==> src/rtl/dino_pkg.sv <==
// rtl/dino_pkg.sv - shared dino game encodings, sprite geometry and motion-state enum
package dino_pkg;
   localparam logic [1:0] GAME_INIT  = 2'd0;
   localparam logic [1:0] GAME_START = 2'd1;
   localparam logic [1:0] GAME_END   = 2'd2;
   localparam logic [1:0] GAME_RESET = 2'd3;

   localparam logic STAND_BEHAVIOR = 1'b1;
   localparam logic SIT_BEHAVIOR   = 1'b0;

   localparam int         DINO_HEIGHT = 49;
   localparam logic [9:0] GROUND      = 10'd298;
   localparam logic [9:0] DINO_X      = 10'd40;

   typedef enum logic [1:0] {
      ON_GROUND = 2'd0,
      RISING    = 2'd1,
      FALLING   = 2'd2
   } motion_state_e;
endpackage

==> src/rtl/dino_motion_if.sv <==
// rtl/dino_motion_if.sv - button/game-state inputs and sprite-motion outputs of the dino motion controller
interface dino_motion_if;
   logic       jump_btn;
   logic       duck_btn;
   logic [1:0] game_state;
   logic [9:0] pos;
   logic       dino_behavior;
   logic       airborne;
   logic       tick;

   modport master (output jump_btn, duck_btn, game_state,
                   input  pos, dino_behavior, airborne, tick);
   modport slave  (input  jump_btn, duck_btn, game_state,
                   output pos, dino_behavior, airborne, tick);
endinterface

==> src/rtl/dino_tick_gen.sv <==
// rtl/dino_tick_gen.sv - free-running physics tick, one-cycle pulse every TICK_CYCLES clocks
module dino_tick_gen #(
   parameter int TICK_CYCLES = 1666667
) (
   input  logic clk,
   input  logic rst,
   output logic tick
);
   localparam int            CW   = (TICK_CYCLES > 1) ? $clog2(TICK_CYCLES) : 1;
   localparam logic [CW-1:0] LAST = CW'(TICK_CYCLES - 1);

   logic [CW-1:0] cnt_q, cnt_d;

   always_comb begin
      cnt_d = (cnt_q == LAST) ? '0 : cnt_q + 1'b1;
   end

   always_ff @(posedge clk) begin
      if (rst) cnt_q <= '0;
      else     cnt_q <= cnt_d;
   end

   assign tick = (cnt_q == LAST);
endmodule

==> src/rtl/dino_motion.sv <==
// rtl/dino_motion.sv - dino vertical motion: jump arc under gravity, fast-fall on duck, exact landing
module dino_motion
   import dino_pkg::*;
#(
   parameter int TICK_CYCLES = 1666667,
   parameter int MIN_POS     = DINO_HEIGHT + 1,
   parameter int JUMP_V0     = 12,
   parameter int GRAVITY     = 1,
   parameter int VMAX        = 15
) (
   input logic          clk,
   input logic          rst,
   dino_motion_if.slave mif
);
   motion_state_e state_q, state_d;
   logic [9:0]    pos_q, pos_d;
   logic [4:0]    vel_q, vel_d;
   logic          jump_req_q, jump_req_d;
   logic          jump_prev_q, jump_prev_d;
   logic          behavior_q, behavior_d;
   logic          tick;

   logic [10:0]   pos_x, vel_x, rise_pos, fall_step, fall_v, fall_pos;
   logic          jump_edge;

   dino_tick_gen #(.TICK_CYCLES(TICK_CYCLES)) u_tick (
      .clk  (clk),
      .rst  (rst),
      .tick (tick)
   );

   // 11-bit candidates so neither the upward subtract nor the fall add can wrap
   always_comb begin
      pos_x     = {1'b0, pos_q};
      vel_x     = {6'd0, vel_q};
      rise_pos  = pos_x - vel_x;
      fall_step = mif.duck_btn ? 11'(2 * GRAVITY) : 11'(GRAVITY);
      fall_v    = vel_x + fall_step;
      if (fall_v > 11'(VMAX)) fall_v = 11'(VMAX);
      fall_pos  = pos_x + fall_v;
   end

   assign jump_edge = mif.jump_btn & ~jump_prev_q;

   always_comb begin
      state_d     = state_q;
      pos_d       = pos_q;
      vel_d       = vel_q;
      jump_req_d  = jump_req_q;
      jump_prev_d = mif.jump_btn;
      behavior_d  = (state_q == ON_GROUND && mif.duck_btn && mif.game_state == GAME_START)
                    ? SIT_BEHAVIOR : STAND_BEHAVIOR;

      case (mif.game_state)
         GAME_START: begin
            if (jump_edge && state_q == ON_GROUND && !mif.duck_btn) jump_req_d = 1'b1;
            if (tick) begin
               unique case (state_q)
                  ON_GROUND: begin
                     if (jump_req_q) begin
                        pos_d      = 10'(pos_x - 11'(JUMP_V0));
                        vel_d      = 5'(JUMP_V0 - GRAVITY);
                        state_d    = RISING;
                        jump_req_d = 1'b0;
                     end
                  end
                  RISING: begin
                     if (mif.duck_btn) begin
                        state_d = FALLING;
                        vel_d   = '0;
                     end else if (rise_pos < 11'(MIN_POS)) begin
                        pos_d   = 10'(MIN_POS);
                        state_d = FALLING;
                        vel_d   = '0;
                     end else begin
                        pos_d = rise_pos[9:0];
                        if (vel_x <= 11'(GRAVITY)) begin
                           state_d = FALLING;
                           vel_d   = '0;
                        end else begin
                           vel_d = vel_q - 5'(GRAVITY);
                        end
                     end
                  end
                  FALLING: begin
                     if (fall_pos >= {1'b0, GROUND}) begin
                        pos_d   = GROUND;
                        vel_d   = '0;
                        state_d = ON_GROUND;
                     end else begin
                        pos_d = fall_pos[9:0];
                        vel_d = fall_v[4:0];
                     end
                  end
                  default: state_d = ON_GROUND;
               endcase
            end
         end
         GAME_END: begin
            jump_req_d = 1'b0;
         end
         default: begin
            // INIT and RESET both pin the sprite to its resting condition
            state_d    = ON_GROUND;
            pos_d      = GROUND;
            vel_d      = '0;
            jump_req_d = 1'b0;
         end
      endcase
   end

   always_ff @(posedge clk) begin
      if (rst) begin
         state_q     <= ON_GROUND;
         pos_q       <= GROUND;
         vel_q       <= '0;
         jump_req_q  <= 1'b0;
         jump_prev_q <= 1'b0;
         behavior_q  <= STAND_BEHAVIOR;
      end else begin
         state_q     <= state_d;
         pos_q       <= pos_d;
         vel_q       <= vel_d;
         jump_req_q  <= jump_req_d;
         jump_prev_q <= jump_prev_d;
         behavior_q  <= behavior_d;
      end
   end

   assign mif.pos           = pos_q;
   assign mif.dino_behavior = behavior_q;
   assign mif.airborne      = (state_q != ON_GROUND);
   assign mif.tick          = tick;
endmodule

==> src/flat_wrapper.sv <==
// flat-port wrapper written by rule: the top's interface ports become plain ports
module dino_motion_flat import dino_pkg::*;
#(
   parameter int TICK_CYCLES = 1666667,
   parameter int MIN_POS     = DINO_HEIGHT + 1,
   parameter int JUMP_V0     = 12,
   parameter int GRAVITY     = 1,
   parameter int VMAX        = 15
)
  (clk, rst, mif_jump_btn, mif_duck_btn, mif_game_state, mif_pos, mif_dino_behavior, mif_airborne, mif_tick);
  dino_motion_if mif_i ();
  input logic clk;
  input logic rst;
  input wire logic [$bits(mif_i.jump_btn)-1:0] mif_jump_btn;
  input wire logic [$bits(mif_i.duck_btn)-1:0] mif_duck_btn;
  input wire logic [$bits(mif_i.game_state)-1:0] mif_game_state;
  output wire logic [$bits(mif_i.pos)-1:0] mif_pos;
  output wire logic [$bits(mif_i.dino_behavior)-1:0] mif_dino_behavior;
  output wire logic [$bits(mif_i.airborne)-1:0] mif_airborne;
  output wire logic [$bits(mif_i.tick)-1:0] mif_tick;
  assign mif_i.jump_btn = mif_jump_btn;
  assign mif_i.duck_btn = mif_duck_btn;
  assign mif_i.game_state = mif_game_state;
  assign mif_pos = mif_i.pos;
  assign mif_dino_behavior = mif_i.dino_behavior;
  assign mif_airborne = mif_i.airborne;
  assign mif_tick = mif_i.tick;
  dino_motion #(.TICK_CYCLES(TICK_CYCLES), .MIN_POS(MIN_POS), .JUMP_V0(JUMP_V0), .GRAVITY(GRAVITY), .VMAX(VMAX)) u_core (.clk(clk), .rst(rst), .mif(mif_i));
endmodule
==> config.mk <==
export PLATFORM = ihp-sg13g2
export DESIGN_NAME = dino_motion_flat
export DESIGN_NICKNAME = d
export VERILOG_FILES = /design/src/rtl/dino_pkg.sv /design/src/rtl/dino_motion_if.sv /design/src/rtl/dino_tick_gen.sv /design/src/rtl/dino_motion.sv /design/src/flat_wrapper.sv
export SDC_FILE = /design/constraint.sdc
export NUM_CORES = 1
export LEC_CHECK = 0
export BUFFER_PORTS_ARGS = -buffer_cell sg13g2_buf_2
export CAP_MARGIN = 10
export CORE_MARGIN = 30
export CORE_UTILIZATION = 45
export CTS_BUF_LIST = sg13g2_buf_16
export DETAILED_ROUTE_END_ITERATION = 8
export GPL_ROUTABILITY_DRIVEN = 0
export GPL_TIMING_DRIVEN = 0
export PLACE_DENSITY = 0.69
export REMOVE_ABC_BUFFERS = 1
export SLEW_MARGIN = 0
export SYNTH_ARGS = -nofsm -noshare
export SYNTH_HDL_FRONTEND = slang
export SYNTH_HIERARCHICAL = 1
export SYNTH_SLANG_ARGS = --single-unit
==> constraint.sdc <==
create_clock -name clk -period 2.8 [get_ports clk]
set_input_delay 0.28 -clock clk [delete_from_list [all_inputs] [get_ports clk]]
set_output_delay 0.28 -clock clk [all_outputs]
set_load 0.05 [all_outputs]
==> results of run 1 <==
[cells in the final DEF, fill, tap and decap left out, drive strengths merged]
| cell type | instances |
|---|---|
| nand3 | 18 |
| nor2b | 18 |
| or3 | 16 |
| and2 | 13 |
| mux2 | 3 |
| nor3 | 29 |
| or2 | 5 |
| inv | 26 |
| tiehi | 41 |
| nand2b | 14 |
| nand4 | 28 |
| a21oi | 24 |
| a21o | 7 |
| and3 | 4 |
| nand3b | 3 |
| nor4 | 16 |
| nand2 | 37 |
| and4 | 8 |
| dfrbpq | 41 |
| buf | 66 |
| o21ai | 40 |
| xor2 | 8 |
| nor2 | 36 |
| a22oi | 7 |
| xnor2 | 16 |
| or4 | 3 |
| a221oi | 23 |
[final cells by class]
cell class | instances | share of cell area (%)
clock inverters | 7 | 0.5327
flip-flops and latches | 41 | 28.08
multi-input cells | 376 | 53.73
inverters | 19 | 1.471
repair buffers | 57 | 6.317
clock buffers | 9 | 5.708
tie cells | 41 | 4.160
[cells by family after synthesis]
kind of cell | count (synthesis) | synth area share, %
buf+inv | 46 | 5.913
other cells | 2 | 0.2330
flops | 41 | 32.25
compound gates | 101 | 17.33
xor+xnor | 24 | 5.593
mux | 3 | 0.8739
simple gates | 248 | 37.81
[critical path: cells and delay by family, from the launching register on]
family / cells / cell delay (ps)
buffers and inverters: 4 / 660
flip-flops: 1 / 250
AND/OR/NAND/NOR: 9 / 1230
AO/OA/AOI/OAI: 2 / 240
[through the flow]
stage	setup TNS, ps	std cells	utilization (%)	cell area, um^2
after CTS	0	547	51.88	7120
final	0	550	52.12	7152
after global routing	0	550	52.12	7152
after detailed placement	0	531	48.63	6673
after floorplan	0	477	-	6249
after global placement	-222.8	495	46.72	6412
[power by group through the flow]
stage                     combinational, W  sequential [W]  clock (W)
after floorplan                  0.0000933        0.000821          0
after global placement            0.000134        0.000819          0
after detailed placement          0.000153        0.000811          0
after CTS                         0.000154        0.000805   0.000687
after global routing              0.000174        0.000806   0.000708
final                             0.000160        0.000805   0.000672
[state kept, by name, indices dropped and copies added, names as in the netlist]
| name | cells |
|---|---|
| u_core/jump_prev_q | 1 |
| u_core/jump_req_q | 1 |
| u_core/mif.dino_behavior | 1 |
| u_core/mif.pos | 10 |
| u_core/state_q | 2 |
| u_core/u_tick/cnt_q | 21 |
| u_core/vel_q | 5 |
[routing by layer]
metal,up-vias,global-route usage [%],wire length [um]
Metal1,1857,-,-
Metal2,1746,16.00,7271
Metal3,182,8.449,5550
Metal4,2,0.2702,1038
Metal5,-,0,19
[repair_timing]
action / CTS / global route
resized for setup: 0 / 3
setup buffers: 0 / 3
endpoints found under the hold margin: 0 / 0
setup endpoints to repair: 0 / 9
[path summary, 6_finish.rpt]
| check | startpoint | to | slack, ps | cells past startpoint |
|---|---|---|---|---|
| min reg2reg | u_core/jump_req_q | u_core/jump_req_q | 310 | 2 |
| max reg2reg | u_core/u_tick/cnt_q[5] | u_core/mif.pos[2] | 290 | 15 |
| min | rst | u_core/u_tick/cnt_q[17] | 260 | 2 |
| max | u_core/u_tick/cnt_q[5] | u_core/mif.pos[2] | 290 | 15 |
==> results, run 1 <==
- The run finished with clean final reports.
- The clock tree root driver cell is buf_16.
- The final number of setup-violating endpoints is 0.
- The commonest cells after synthesis are 41 x dfrbpq_1, 40 x o21ai_1, 37 x nand2_1, 35 x nor2_1.
- Compared with the post-synthesis result, the final layout area differs by 14.83%.
- The sequential standard cell area is 0.002009 mm^2.
- Entering global routing, the biggest net connects 9 pins.
- The die covers ~0.032 mm^2.
- The data arrival time at the worst-slack endpoint is roughly 2600 ps.
- The number of clock buffers inserted by TritonCTS is 9.
- Of all nets on the critical path, the largest fanout is 8.
- Clock-pin slew was measured on the worst setup and hold paths at approximately 20 ps.
- The number of slew-limit violations in the final report was 0.
- For this design, the slowest cell found on the critical path is and4_1.
- The vias per cell is 6.885.
- The critical path start-end classification is flip-flop to flip-flop.
- The cell seen most often among critical-path stages is nand4_1.
- The number of tap instances is 0.
- The post-detailed-routing wire length is between 10000 and 15000 um.
- Across all setup checks in the final design, the least slack found is about 290 ps.
- The routed length per placed instance is about 25 um.
- The number of hold violations in the final report came to 0.
- The initial cell density of the core is between 40% and 50%.
- The post-placement setup slack is 46.31 ps.
- After the last flow step, the layout net total stands at 551.
- The number of DRC markers after the initial detailed-route iteration is around 230.
- The I/O pin total is 19.
- In the post-synthesis netlist, the cell with the most instances is dfrbpq_1.
- Ranked by total cell area, the synthesized netlist is headed by dfrbpq_1 32%, o21ai_1 5.8%, a221oi_1 5.4%.
- Net switching is between 10% and 20% of the power.
- The DRC violations left is 0.
- The initial antenna violation count was 0.
- The filler cell count is ~830.
- The internal power of the cells totals ~0.0013 W.
- The height of the chip is 177.7 um.
- The largest area contributor in the netlist is dfrbpq_1.
- The most used flip-flop cell after synthesis is dfrbpq_1.
- Of the total power, the clock network draws 41.0%.
- Subtracting the final worst setup slack from the clock period gives between 2000 and 3000 ps.
- The initialized floorplan defines 31 standard-cell rows.
- Across all hold checks on the routed design, the worst slack comes to about 260 ps.
- The max-fanout violation count is 0.
- The distinct cell type count after synthesis is 34.
- The multi-input combinational cell area is just under 0.004 mm^2.
- In this design, the stage delay of the slowest critical-path cell is about 260 ps.
- The post-route clock skew is roughly 2.0 ps.
- During placement, the flow inserted port buffers numbering 18.
- The number of global-route vias before repair is 3559.
- The worst setup path is captured at a flip-flop.
- Across the run, the number of max-cap violations was 0.
- Summing the sequential cell areas from Yosys gives roughly a third of the chip area.
- The later pin in the worst-skew pair is clocked with a latency of approximately 160 ps.
- The maximum count of clock buffers along a single path is 2.
- In this run the horizontal extent of the chip is between 150 and 200 um.
- The class of the worst hold path is primary input to flip-flop.
- Traced cell by cell, the critical path runs through nand4_1 > nor2_2 > buf_1 > and4_1 > buf_2 > buf_2 > nand3_1 > a21oi_2 > nand2_1 > buf_1 > nor2_1 > a21oi_1 > nor2_1 > nand4_1 > nand4_1.
- In this run the standard cell core region covers around 0.014 mm^2.
- The number of antenna diodes in the final layout is 0.
- Static timing analysis puts the maximum clock frequency at around 400 MHz.
- STA puts the critical path data required time at approximately 2800 ps.
- Across every metal layer, demand over resource in global routing totals 5.959%.
- After layout, the worst path uses roughly 90% of the clock period.
- The detailed-router iteration count before antenna repair is 5.
- In this run the biggest area consumer among cell types represents roughly 32% of the synthesized area.
- Setup repair after global routing left no endpoint under its margin.
- The worst vdd rail ir drop is 4044 uV.
- Power comes to 0.001636 W.
- The fraction of final layout cells sized beyond drive strength 1 is approximately 6.4%.
- The synthesized design contains 41 register bits.
- Hold repair after CTS inserted 0 buffers.
- The clock tree from TritonCTS is done.
- The worst setup path is launched from a flip-flop.
- The switching power is 0.0003109 W.
- Counting every instance in the synthesized netlist gives about 470.
- For this design the ratio of total power to cell area is about 230 mW/mm^2.
- The actual slew at the worst max-slew pin is ~530 ps.
- Summed over all cells, the static leakage comes to ~440 nW.
- The global route total overflow is 0.
- The share of total power dissipated in combinational logic is under 10%.
- The post-route antenna net violation count is 0.
- Detailed placement ended at an HPWL of between 10000 and 15000 um.
- For this run, the number of Yosys warnings is 5.
- The H-tree was split into 3 levels.
- The global-route wire length before repair is 21970 um.
- The fraction of power consumed by sequential logic is between 40% and 50%.
- The cell area after technology mapping is 0.006229 mm^2.
- The worst pin sits at a relative slew slack of 78.79%.
- The post-synthesis area per instance is between 10 and 15 um^2.
- The tree built by TritonCTS fans out to ~40 sinks.
- The final route contains about 3800 vias.
Note: power is estimated with default switching activity, not from simulation.
==> run 2: changes to the inputs <==
--- a/config.mk
+++ b/config.mk
@@ -5,6 +5,7 @@
 export SDC_FILE = /design/constraint.sdc
 export NUM_CORES = 1
 export LEC_CHECK = 0
+export ABC_AREA = 1
 export BUFFER_PORTS_ARGS = -buffer_cell sg13g2_buf_2
 export CAP_MARGIN = 10
 export CORE_MARGIN = 30
@@ -13,10 +14,11 @@
 export DETAILED_ROUTE_END_ITERATION = 8
 export GPL_ROUTABILITY_DRIVEN = 0
 export GPL_TIMING_DRIVEN = 0
-export PLACE_DENSITY = 0.69
+export PLACE_DENSITY = 0.72
 export REMOVE_ABC_BUFFERS = 1
 export SLEW_MARGIN = 0
 export SYNTH_ARGS = -nofsm -noshare
 export SYNTH_HDL_FRONTEND = slang
 export SYNTH_HIERARCHICAL = 1
 export SYNTH_SLANG_ARGS = --single-unit
+export TNS_END_PERCENT = 5
==> constraint.sdc (replaced) <==
create_clock -name clk -period 2.15 [get_ports clk]
set_input_delay 0.215 -clock clk [delete_from_list [all_inputs] [get_ports clk]]
set_output_delay 0.215 -clock clk [all_outputs]
set_load 0.05 [all_outputs]
==> results, run 2 <==
- The run finished, with violations left.
- The checks that failed: setup timing.
- The die extent in x came to 168.7 um (-5.0%).
- The global-route wire length before repair was 16650 um (-24%).
- After synthesis, the largest family of logic cells by area is simple AND/OR/NAND/NOR gates.
- The net total in the final layout is 525 (-4.7%).
- The power per unit of standard cell area came to 341.3 mW/mm^2 (+49%).
- The most used flip-flop cell after synthesis is dfrbpq_1.
- The top achievable clock speed is 448.9 MHz (+13%).
- The setup slack of the critical path after layout came to -77.73 ps (-371.0 ps).
- The post-route clock skew came to 2.888 ps (+0.9102 ps).
- The number of hold violations in the final report is 0 (unchanged).
- TritonCTS built the clock tree.
- The actual slew at the worst max-slew pin is 388.8 ps (-142.9 ps).
- The critical path's largest stage delay is 190 ps (-70 ps).
- The worst vdd rail ir drop is 5430 uV (+34%).
- The number of buffers inserted for hold repair after clock tree synthesis was 0 (unchanged).
- The global route total overflow was 0 (unchanged).
- STA classifies the critical path startpoint as a flip-flop.
- Setup repair after global routing could not meet its margin everywhere.
- The distinct cell type count after synthesis is 30 (-12%).
- The number of clock buffers inserted by TritonCTS is 9 (unchanged).
- The routed length per placed instance came to 20.14 um (-20%).
- The DRC violations left is 0 (unchanged).
- The cell with the most instances after synthesis is nand2_1.
- The initial cell density of the core is 46.33% (+0.95 points).
- The routed length on Metal2 is 5868 um (-19%).
- The cell area after technology mapping was 0.005320 mm^2 (-15%).
- The startpoint of the worst register-to-register path is u_core/vel_q[1].
- The max-fanout violation count is 0 (unchanged).
- The number of slew-limit violations in the final report was 0 (unchanged).
- The initial antenna violation count is 0 (unchanged).
- The height of the chip is 168.7 um (-5.0%).
- The total Metal4 wirelength after detailed routing is 620 um (-40%).
- The number of instances in the synthesized netlist came to 426 (-8.4%).
- The maximum fanout count along the critical path is 5 (-3).
- The post-detailed-routing wire length is 10550 um (-24%).
- The clock sink count was 41 (unchanged).
- Walking the worst path, the cells encountered are nor2b_2 > nand2_2 > nand2_2 > nand2_2 > nand2_2 > nand2_2 > o21ai_1 > nand2_2 > nand2_2 > nand2_2 > nand2_2 > nand3_1 > buf_4 > nor2_1 > xnor2_1 > nand2_1 > nand2_2 > nand3_1 > buf_4 > inv_4 > nand2_1 > nand2_1 > nand2_1 > a21oi_1.
- The fraction of post-synthesis cell area in the top cell type by area is 37.76% (+5.5 points).
- In this design, the critical path's most frequently occurring cell is nand2_2.
- The maximum number of pins on one net before global-route repair was 9 (unchanged).
- Leaving out fill and tap cells, the most frequent cells in the layout are 71 x inv_1, 70 x nand2_1, 53 x nor2_1, 41 x tiehi, 38 x dfrbpq_1.
- The multiplexer fraction of the synthesized cell area was 0% (-0.87 points).
- The post-synthesis sequential area ratio is 37.76% (+5.5 points).
- By count the netlist is led by 73 x nand2_1, 65 x inv_1, 55 x nor2_1, 41 x dfrbpq_1, 34 x a21oi_1.
- The number of global-route vias before repair came to 2767 (-22%).
- The number of DRC markers after the initial detailed-route iteration is 242 (+5.7%).
- The insertion delay to the later sink of the worst-skew pair is 160 ps (about the same).
- The worst path required time came to 2180 ps (-660 ps).
- The area of the core came to 0.01148 mm^2 (-16%).
- The number of core rows is 28 (-9.7%).
- The leakage power of the design came to 340.2 nW (-22%).
- The vias after detailed routing is 2915 (-23%).
- The count of H-tree levels built during CTS is 3 (unchanged).
- The fraction of final layout cells sized beyond drive strength 1 is 13.55% (+7.2 points).
- The hold path endpoint is u_core/jump_prev_q.
- The register containing the most flip-flops in the final layout is u_core/u_tick/cnt_q.
- The post-route total power is 0.002193 W (+34%).
- The post-synthesis area per instance is 12.49 um^2 (-6.8%).
- The cell depth of the worst min-delay path was 3 (+1).
- The I/O pin total is 19 (unchanged).
- The most common cell after layout, fill and taps aside is inv_1.
- The register-to-register setup slack is -80 ps (-370 ps).
- The detailed-router iteration count before antenna repair is 4 (-1).
- The class of the worst hold path is primary input to flip-flop.
- The worst reg2reg path depth is 24 (+9).
- The endpoint class of the critical path is a flip-flop.
- The clock transition at the register clock pins on the worst setup and hold paths after CTS is 20 ps (about the same).
- The critical path in this run is classified as flip-flop to flip-flop.
- The number of flip-flops under the largest register name is 21 (unchanged).
- The area fraction in and, or, nand and nor cells after synthesis is 35.13% (-2.7 points).
- The start point of the worst hold path is mif_jump_btn.
- The vias per cell is 5.563 (-19%).
- After synthesis, the cell types taking the most area are dfrbpq_1 38%, nand2_1 10%, nor2_1 7.5%.
- The number of maximum-capacitance violations came to 0 (unchanged).
- The number of tap instances is 0 (unchanged).
- The number of warnings reported in the yosys synthesis log was 5 (unchanged).
- The xor/xnor cell area share of the yosys netlist was 7.913% (+2.3 points).
- The final number of setup-violating endpoints is 11 (+11).
- The post-route antenna net violation count is 0 (unchanged).
- From synthesis to final layout, the design area changed by 20.80%.
- The data arrival time at the worst-slack endpoint is 2260 ps (-290 ps).
- The headroom to the max-slew limit is 84.49% (+5.7 points).
- The overall die area is 0.02847 mm^2 (-9.8%).
- The complex-gate fraction of the synthesized area is 10.30% (-7.0 points).
- The post-placement setup slack was -465.5 ps (-511.8 ps).
- The endpoint of the worst-slack reg-to-reg timing path is u_core/mif.pos[6].
- The final clock period utilization by the worst path is 103.6% (+14 points).
- The time the worst path needs with I/O delays and setup is 2228 ps (-279.0 ps).
- For this design, the slowest cell found on the critical path is dfrbpq_2.
- The maximum count of clock buffers along a single path was 2 (unchanged).
- The cell sitting at the root of the clock tree is a buf_16.
- The post-synthesis sequential element count is 41 (unchanged).
- The port buffer count was 18 (unchanged).
- The wire length on Metal3 is 4061 um (-27%).
- The antenna diode count came to 0 (unchanged).
- The HPWL reported at the end of detailed placement is 7537 um (-31%).
- The overall routing resource usage is 4.950% (-1.0 points).
- The largest area contributor in the netlist is dfrbpq_1.
- The filler cell count came to 676 (-19%).
run 2: cell types whose count changed after synthesis, moves of 12 or more:
cell and delta:
inv_1 +47, o21ai_1 -20, nor2_1 +20, or3_1 -16
nand2_1 +36, nand2_2 +13, buf_1 -14, nor4_1 -12
a221oi_1 -23, nand4_1 -21
run 2: cell families (layout without fill, tap and decap cells):
| group | Yosys count | count (layout) |
|---|---|---|
| buffers and inverters | 73 | 132 |
| AO/OA/AOI/OAI | 59 | 59 |
| XOR/XNOR | 29 | 29 |
| flip-flops | 41 | 41 |
| AND/OR/NAND/NOR | 222 | 222 |
| other | 2 | 41 |
run 2: critical path: cells and delay by family (launching register included):
family | cells | cell delay [ps]
xor gates and xnor gates | 1 | 110
buffers and inverters | 3 | 290
DFF | 1 | 190
AOI/OAI and AO/OA | 2 | 230
and+or+nand+nor | 18 | 1270
run 2: worst max-delay path by stage:
stage | start | end | slack (ps) | cells after the start
floorplan | u_core/u_tick/cnt_q[13] | u_core/mif.pos[3] | -440 | 17
global placement | mif_duck_btn | u_core/mif.pos[2] | -410 | 22
detailed placement | mif_duck_btn | u_core/mif.pos[2] | -470 | 22
CTS | u_core/vel_q[0] | u_core/mif.pos[6] | -40 | 25
global route | u_core/vel_q[1] | u_core/state_q[0] | -270 | 21
finish | u_core/vel_q[1] | u_core/mif.pos[6] | -80 | 24
run 2: per-layer routing:
metal,GRT usage [%],vias up,part of all wire (%)
Metal2,13.35,1265,56
Metal5,0,-,0
Metal3,7.031,115,38
Metal1,-,1535,-
Metal4,0.1571,0,5.9
run 2: area by class of cell:
class | instances | area, um^2 | share of cell area (%)
clock buffers | 9 | 408.2 | 6.352
clock inverters | 7 | 38.10 | 0.5929
inverters | 67 | 373.8 | 5.816
multi-input cells | 310 | 2887 | 44.92
flip-flops and latches | 41 | 2014 | 31.34
tie cells | 41 | 297.6 | 4.630
repair buffers | 49 | 408.2 | 6.352
run 2: repair_timing:
| item | in CTS | in global routing |
|---|---|---|
| gates resized for setup | 9 | 8 |
| setup endpoints to repair | 16 | 16 |
| setup buffers | 11 | 14 |
| pin swaps | 5 | 8 |
| endpoints found under the hold margin | 0 | 0 |
run 2: power breakdown:
group	switching (W)	internal [W]
registers	0.0000153	0.00105
logic	0.000168	0.0000879
clock network	0.000256	0.000617
total	0.000439	0.00175
run 2: through the flow:
| step | hold WS (ps) | std cells | util, % | area (um^2) | TNS, ps |
|---|---|---|---|---|---|
| 5_1_grt | 225.6 | 524 | 55.97 | 6427 | -2788 |
| 3_3_place_gp | 287.1 | 477 | 49.46 | 5679 | -4966 |
| 6_report | 227.1 | 524 | 55.97 | 6427 | -517.9 |
| 2_1_floorplan | 265.2 | 459 | - | 5516 | -3684 |
| 4_1_cts | 222.4 | 510 | 54.85 | 6298 | -101.5 |
| 3_5_place_dp | 293.4 | 483 | 49.84 | 5723 | -5662 |
==> run 3: changes to the inputs <==
--- a/config.mk
+++ b/config.mk
@@ -8,7 +8,6 @@
 export ABC_AREA = 1
 export BUFFER_PORTS_ARGS = -buffer_cell sg13g2_buf_2
 export CAP_MARGIN = 10
-export CORE_MARGIN = 30
 export CORE_UTILIZATION = 45
 export CTS_BUF_LIST = sg13g2_buf_16
 export DETAILED_ROUTE_END_ITERATION = 8
==> results, run 3 (synthesis results as in run 2) <==
- The critical path's largest stage delay is 190 ps (about the same).
- The worst setup path is launched from a flip-flop.
- The endpoint class of the critical path is a flip-flop.
- The kind of cell with the highest combined delay on the critical path is simple AND/OR/NAND/NOR gates.
- The filler cell count came to 639 (-5.5%).
- The number of slew-limit violations in the final report came to 0 (unchanged).
- The final reports fail on setup timing.
- From synthesis to final layout, the design area changed by 25.34%.
- The count of H-tree levels built during CTS is 3 (unchanged).
- Among all stages on the critical path, the largest delay is contributed by dfrbpq_2.
- TritonCTS built the clock tree.
- The initial cell density of the core is 46.54% (+0.21 points).
- The setup TNS is -2.066 ps (+515.8 ps).
- The clock sink count is 41 (unchanged).
- The routed length on Metal2 is 5518 um (-6.0%).
- Leaving out fill and tap cells, the most frequent cell in the layout is inv_1.
- The number of global-route vias before repair is 2766 (-0.036%).
- The DRC violations left came to 0 (unchanged).
- The overall routing resource usage is 6.934% (+2.0 points).
- The post-route antenna net violation count is 0 (unchanged).
- The top achievable clock speed came to 464.7 MHz (+3.5%).
- The number of tap instances was 0 (unchanged).
- The final core utilization came to 58.33% (+2.4 points).
- The sequential standard cell area is 0.002016 mm^2 (about the same).
- The die extent in x is 143.7 um (-15%).
- The vias per cell came to 5.443 (-2.2%).
- The number of core rows was 28 (unchanged).
- The fraction of final layout cells sized beyond drive strength 1 is 17.41% (+3.9 points).
- The maximum number of pins on one net before global-route repair is 9 (unchanged).
- Traced cell by cell, the critical path runs through nor2b_2 > nand2_2 > nand2_2 > nand2_2 > nand2_2 > nand2_2 > o21ai_1 > nand2_2 > nand2_2 > nand2_2 > nand2_2 > nand3_1 > buf_4 > nor2_2 > xnor2_1 > nand2_2 > nand2_2 > nand3_1 > buf_8 > nand2_2 > nand2_2 > nand3_1 > nand2_1 > nor2b_1.
- The cell count after placement is 483 (unchanged).
- Setup repair after global routing could not meet its margin everywhere.
- The non-filler instance count after layout is 540 (+3.1%).
- The worst vdd rail ir drop is 5034 uV (-7.3%).
- The final clock period utilization by the worst path is 100.1% (-3.5 points).
- The number of buffers inserted for hold repair after clock tree synthesis came to 0 (unchanged).
- The number of flip-flops under the largest register name is 21 (unchanged).
- The register containing the most flip-flops in the final layout is u_core/u_tick/cnt_q.
- The actual slew at the worst max-slew pin came to 415.1 ps (+26.21 ps).
- The I/O pin total is 19 (unchanged).
- The vias after detailed routing came to 2939 (+0.82%).
- The cell that appears most often on the critical path is nand2_2.
- The insertion delay to the later sink of the worst-skew pair is 160 ps (about the same).
- The routed length per placed instance is 19.05 um (-5.4%).
- The critical path is of the flip-flop to flip-flop type.
- The height of the chip is 143.7 um (-15%).
- The maximum fanout count along the critical path is 7 (+2).
- The number of hold violations in the final report was 0 (unchanged).
- The maximum count of clock buffers along a single path came to 2 (unchanged).
- The post-detailed-routing wire length is 10290 um (-2.5%).
- The global route total overflow was 0 (unchanged).
- The buffer and inverter count on the worst path is 2 (-1).
- The detailed-router iteration count before antenna repair came to 4 (unchanged).
- The number of clock buffers inserted by TritonCTS is 9 (unchanged).
- The total Metal4 wirelength after detailed routing came to 851 um (+37%).
- In the layout the commonest cells are 71 x inv_1, 60 x nand2_1, 51 x nor2_1, 41 x tiehi, 38 x buf_1.
- The post-placement setup slack is -480.2 ps (-14.71 ps).
- The number of DRC markers after the initial detailed-route iteration is 280 (+16%).
- The clock transition at the register clock pins on the worst setup and hold paths after CTS is 20 ps (about the same).
- The multi-input combinational cell area is 0.002961 mm^2 (+2.6%).
- The flow ran to the end, but the final reports show violations.
- The global-route wire length before repair is 16290 um (-2.2%).
- The antenna diode count came to 0 (unchanged).
- The worst path required time is 2190 ps (about the same).
- The leakage power of the design is 332.4 nW (-2.3%).
- The setup slack of the critical path after layout is -2.066 ps (+75.66 ps).
- The post-route clock skew came to 2.302 ps (-0.5866 ps).
- The headroom to the max-slew limit is 83.45% (-1.0 points).
- The port buffer count came to 18 (unchanged).
- The net total in the final layout came to 541 (+3.0%).
- The area of the core came to 0.01143 mm^2 (-0.44%).
- The initial antenna violation count was 0 (unchanged).
- The wire length on Metal3 was 3919 um (-3.5%).
- The data arrival time at the worst-slack endpoint is 2190 ps (-70 ps).
- The overall die area is 0.02066 mm^2 (-27%).
- The power per unit of standard cell area is 331.9 mW/mm^2 (-2.8%).
- The max-fanout violation count is 0 (unchanged).
- The worst hold path belongs to the class primary input to flip-flop.
- The final number of setup-violating endpoints is 1 (-10).
- The time the worst path needs with I/O delays and setup was 2152 ps (-75.66 ps).
- The cell sitting at the root of the clock tree is a buf_16.
- The number of maximum-capacitance violations came to 0 (unchanged).
- The HPWL reported at the end of detailed placement is 7232 um (-4.1%).
## run 3: cell types whose count changed in the layout (fill, tap and decap cells not counted), moves of 2 or more
cell     previous run  this run
a21oi_1            31        28
a21oi_2             4         7
buf_1              26        38
buf_8               0         2
nand2_1            70        60
nand2_2            16        26
nor2_1             53        51
nor2_2              6         8
nor2b_1            10         8
nor2b_2             2         4
## run 3: layout make-up
cell class / instances / area share (%)
clock buffer: 9 / 6.122
clock inverter: 7 / 0.5714
inverter: 67 / 5.714
multi-input combinational: 310 / 44.41
sequential: 41 / 30.23
tie: 41 / 4.463
timing repair buffer: 65 / 8.490
## run 3: path summary, 6_finish.rpt
kind / start / endpoint / slack, ps / depth (start not counted)
worst max-delay path: u_core/vel_q[1] / u_core/state_q[0] / -2 / 24
worst max register to register: u_core/vel_q[1] / u_core/state_q[0] / -2 / 24
worst min register to register: u_core/u_tick/cnt_q[0] / u_core/u_tick/cnt_q[0] / 300 / 1
worst min-delay path: mif_jump_btn / u_core/jump_prev_q / 220 / 3
## run 3: per-stage QoR
| step | area, um^2 | total power (W) | hold slack [ps] |
|---|---|---|---|
| CTS | 6376 | 0.002198 | 218.4 |
| floorplan | 5516 | 0.001241 | 265.2 |
| detailed placement | 5723 | 0.001302 | 288.5 |
| global route | 6668 | 0.002291 | 229.4 |
| finish | 6668 | 0.002213 | 223.3 |
| global placement | 5679 | 0.001294 | 287.2 |
## run 3: power by group
group	switching (W)	total [W]	internal [W]
clock network	0.000259	0.000877	0.000617
logic	0.000173	0.000272	0.0000990
registers	0.0000154	0.00106	0.00105
total	0.000448	0.00221	0.00177
## run 3: worst register-to-register path, delay by kind of cell, from the launching register on
| kind | cells | stage delay (ps) |
|---|---|---|
| and+or+nand+nor | 20 | 1320 |
| buffers and inverters | 2 | 230 |
| DFF | 1 | 190 |
| AOI/OAI and AO/OA | 1 | 160 |
| xor gates and xnor gates | 1 | 120 |
## run 3: timing repair
| action | 4_1_cts | 5_1_grt |
|---|---|---|
| endpoints found under the setup margin | 16 | 33 |
| gates cloned | 0 | 0 |
| setup buffers | 21 | 22 |
| pin swaps | 5 | 13 |
| gates resized for setup | 11 | 34 |
## run 3: per-layer routing
layer   global-route usage (%)  vias to the layer above  part of all wire, %
Metal3                   9.763                      120                   38
Metal5                       0                        -                    0
Metal1                       -                     1569                    -
Metal2                   18.95                     1250                   54
Metal4                 0.09048                        0                  8.3
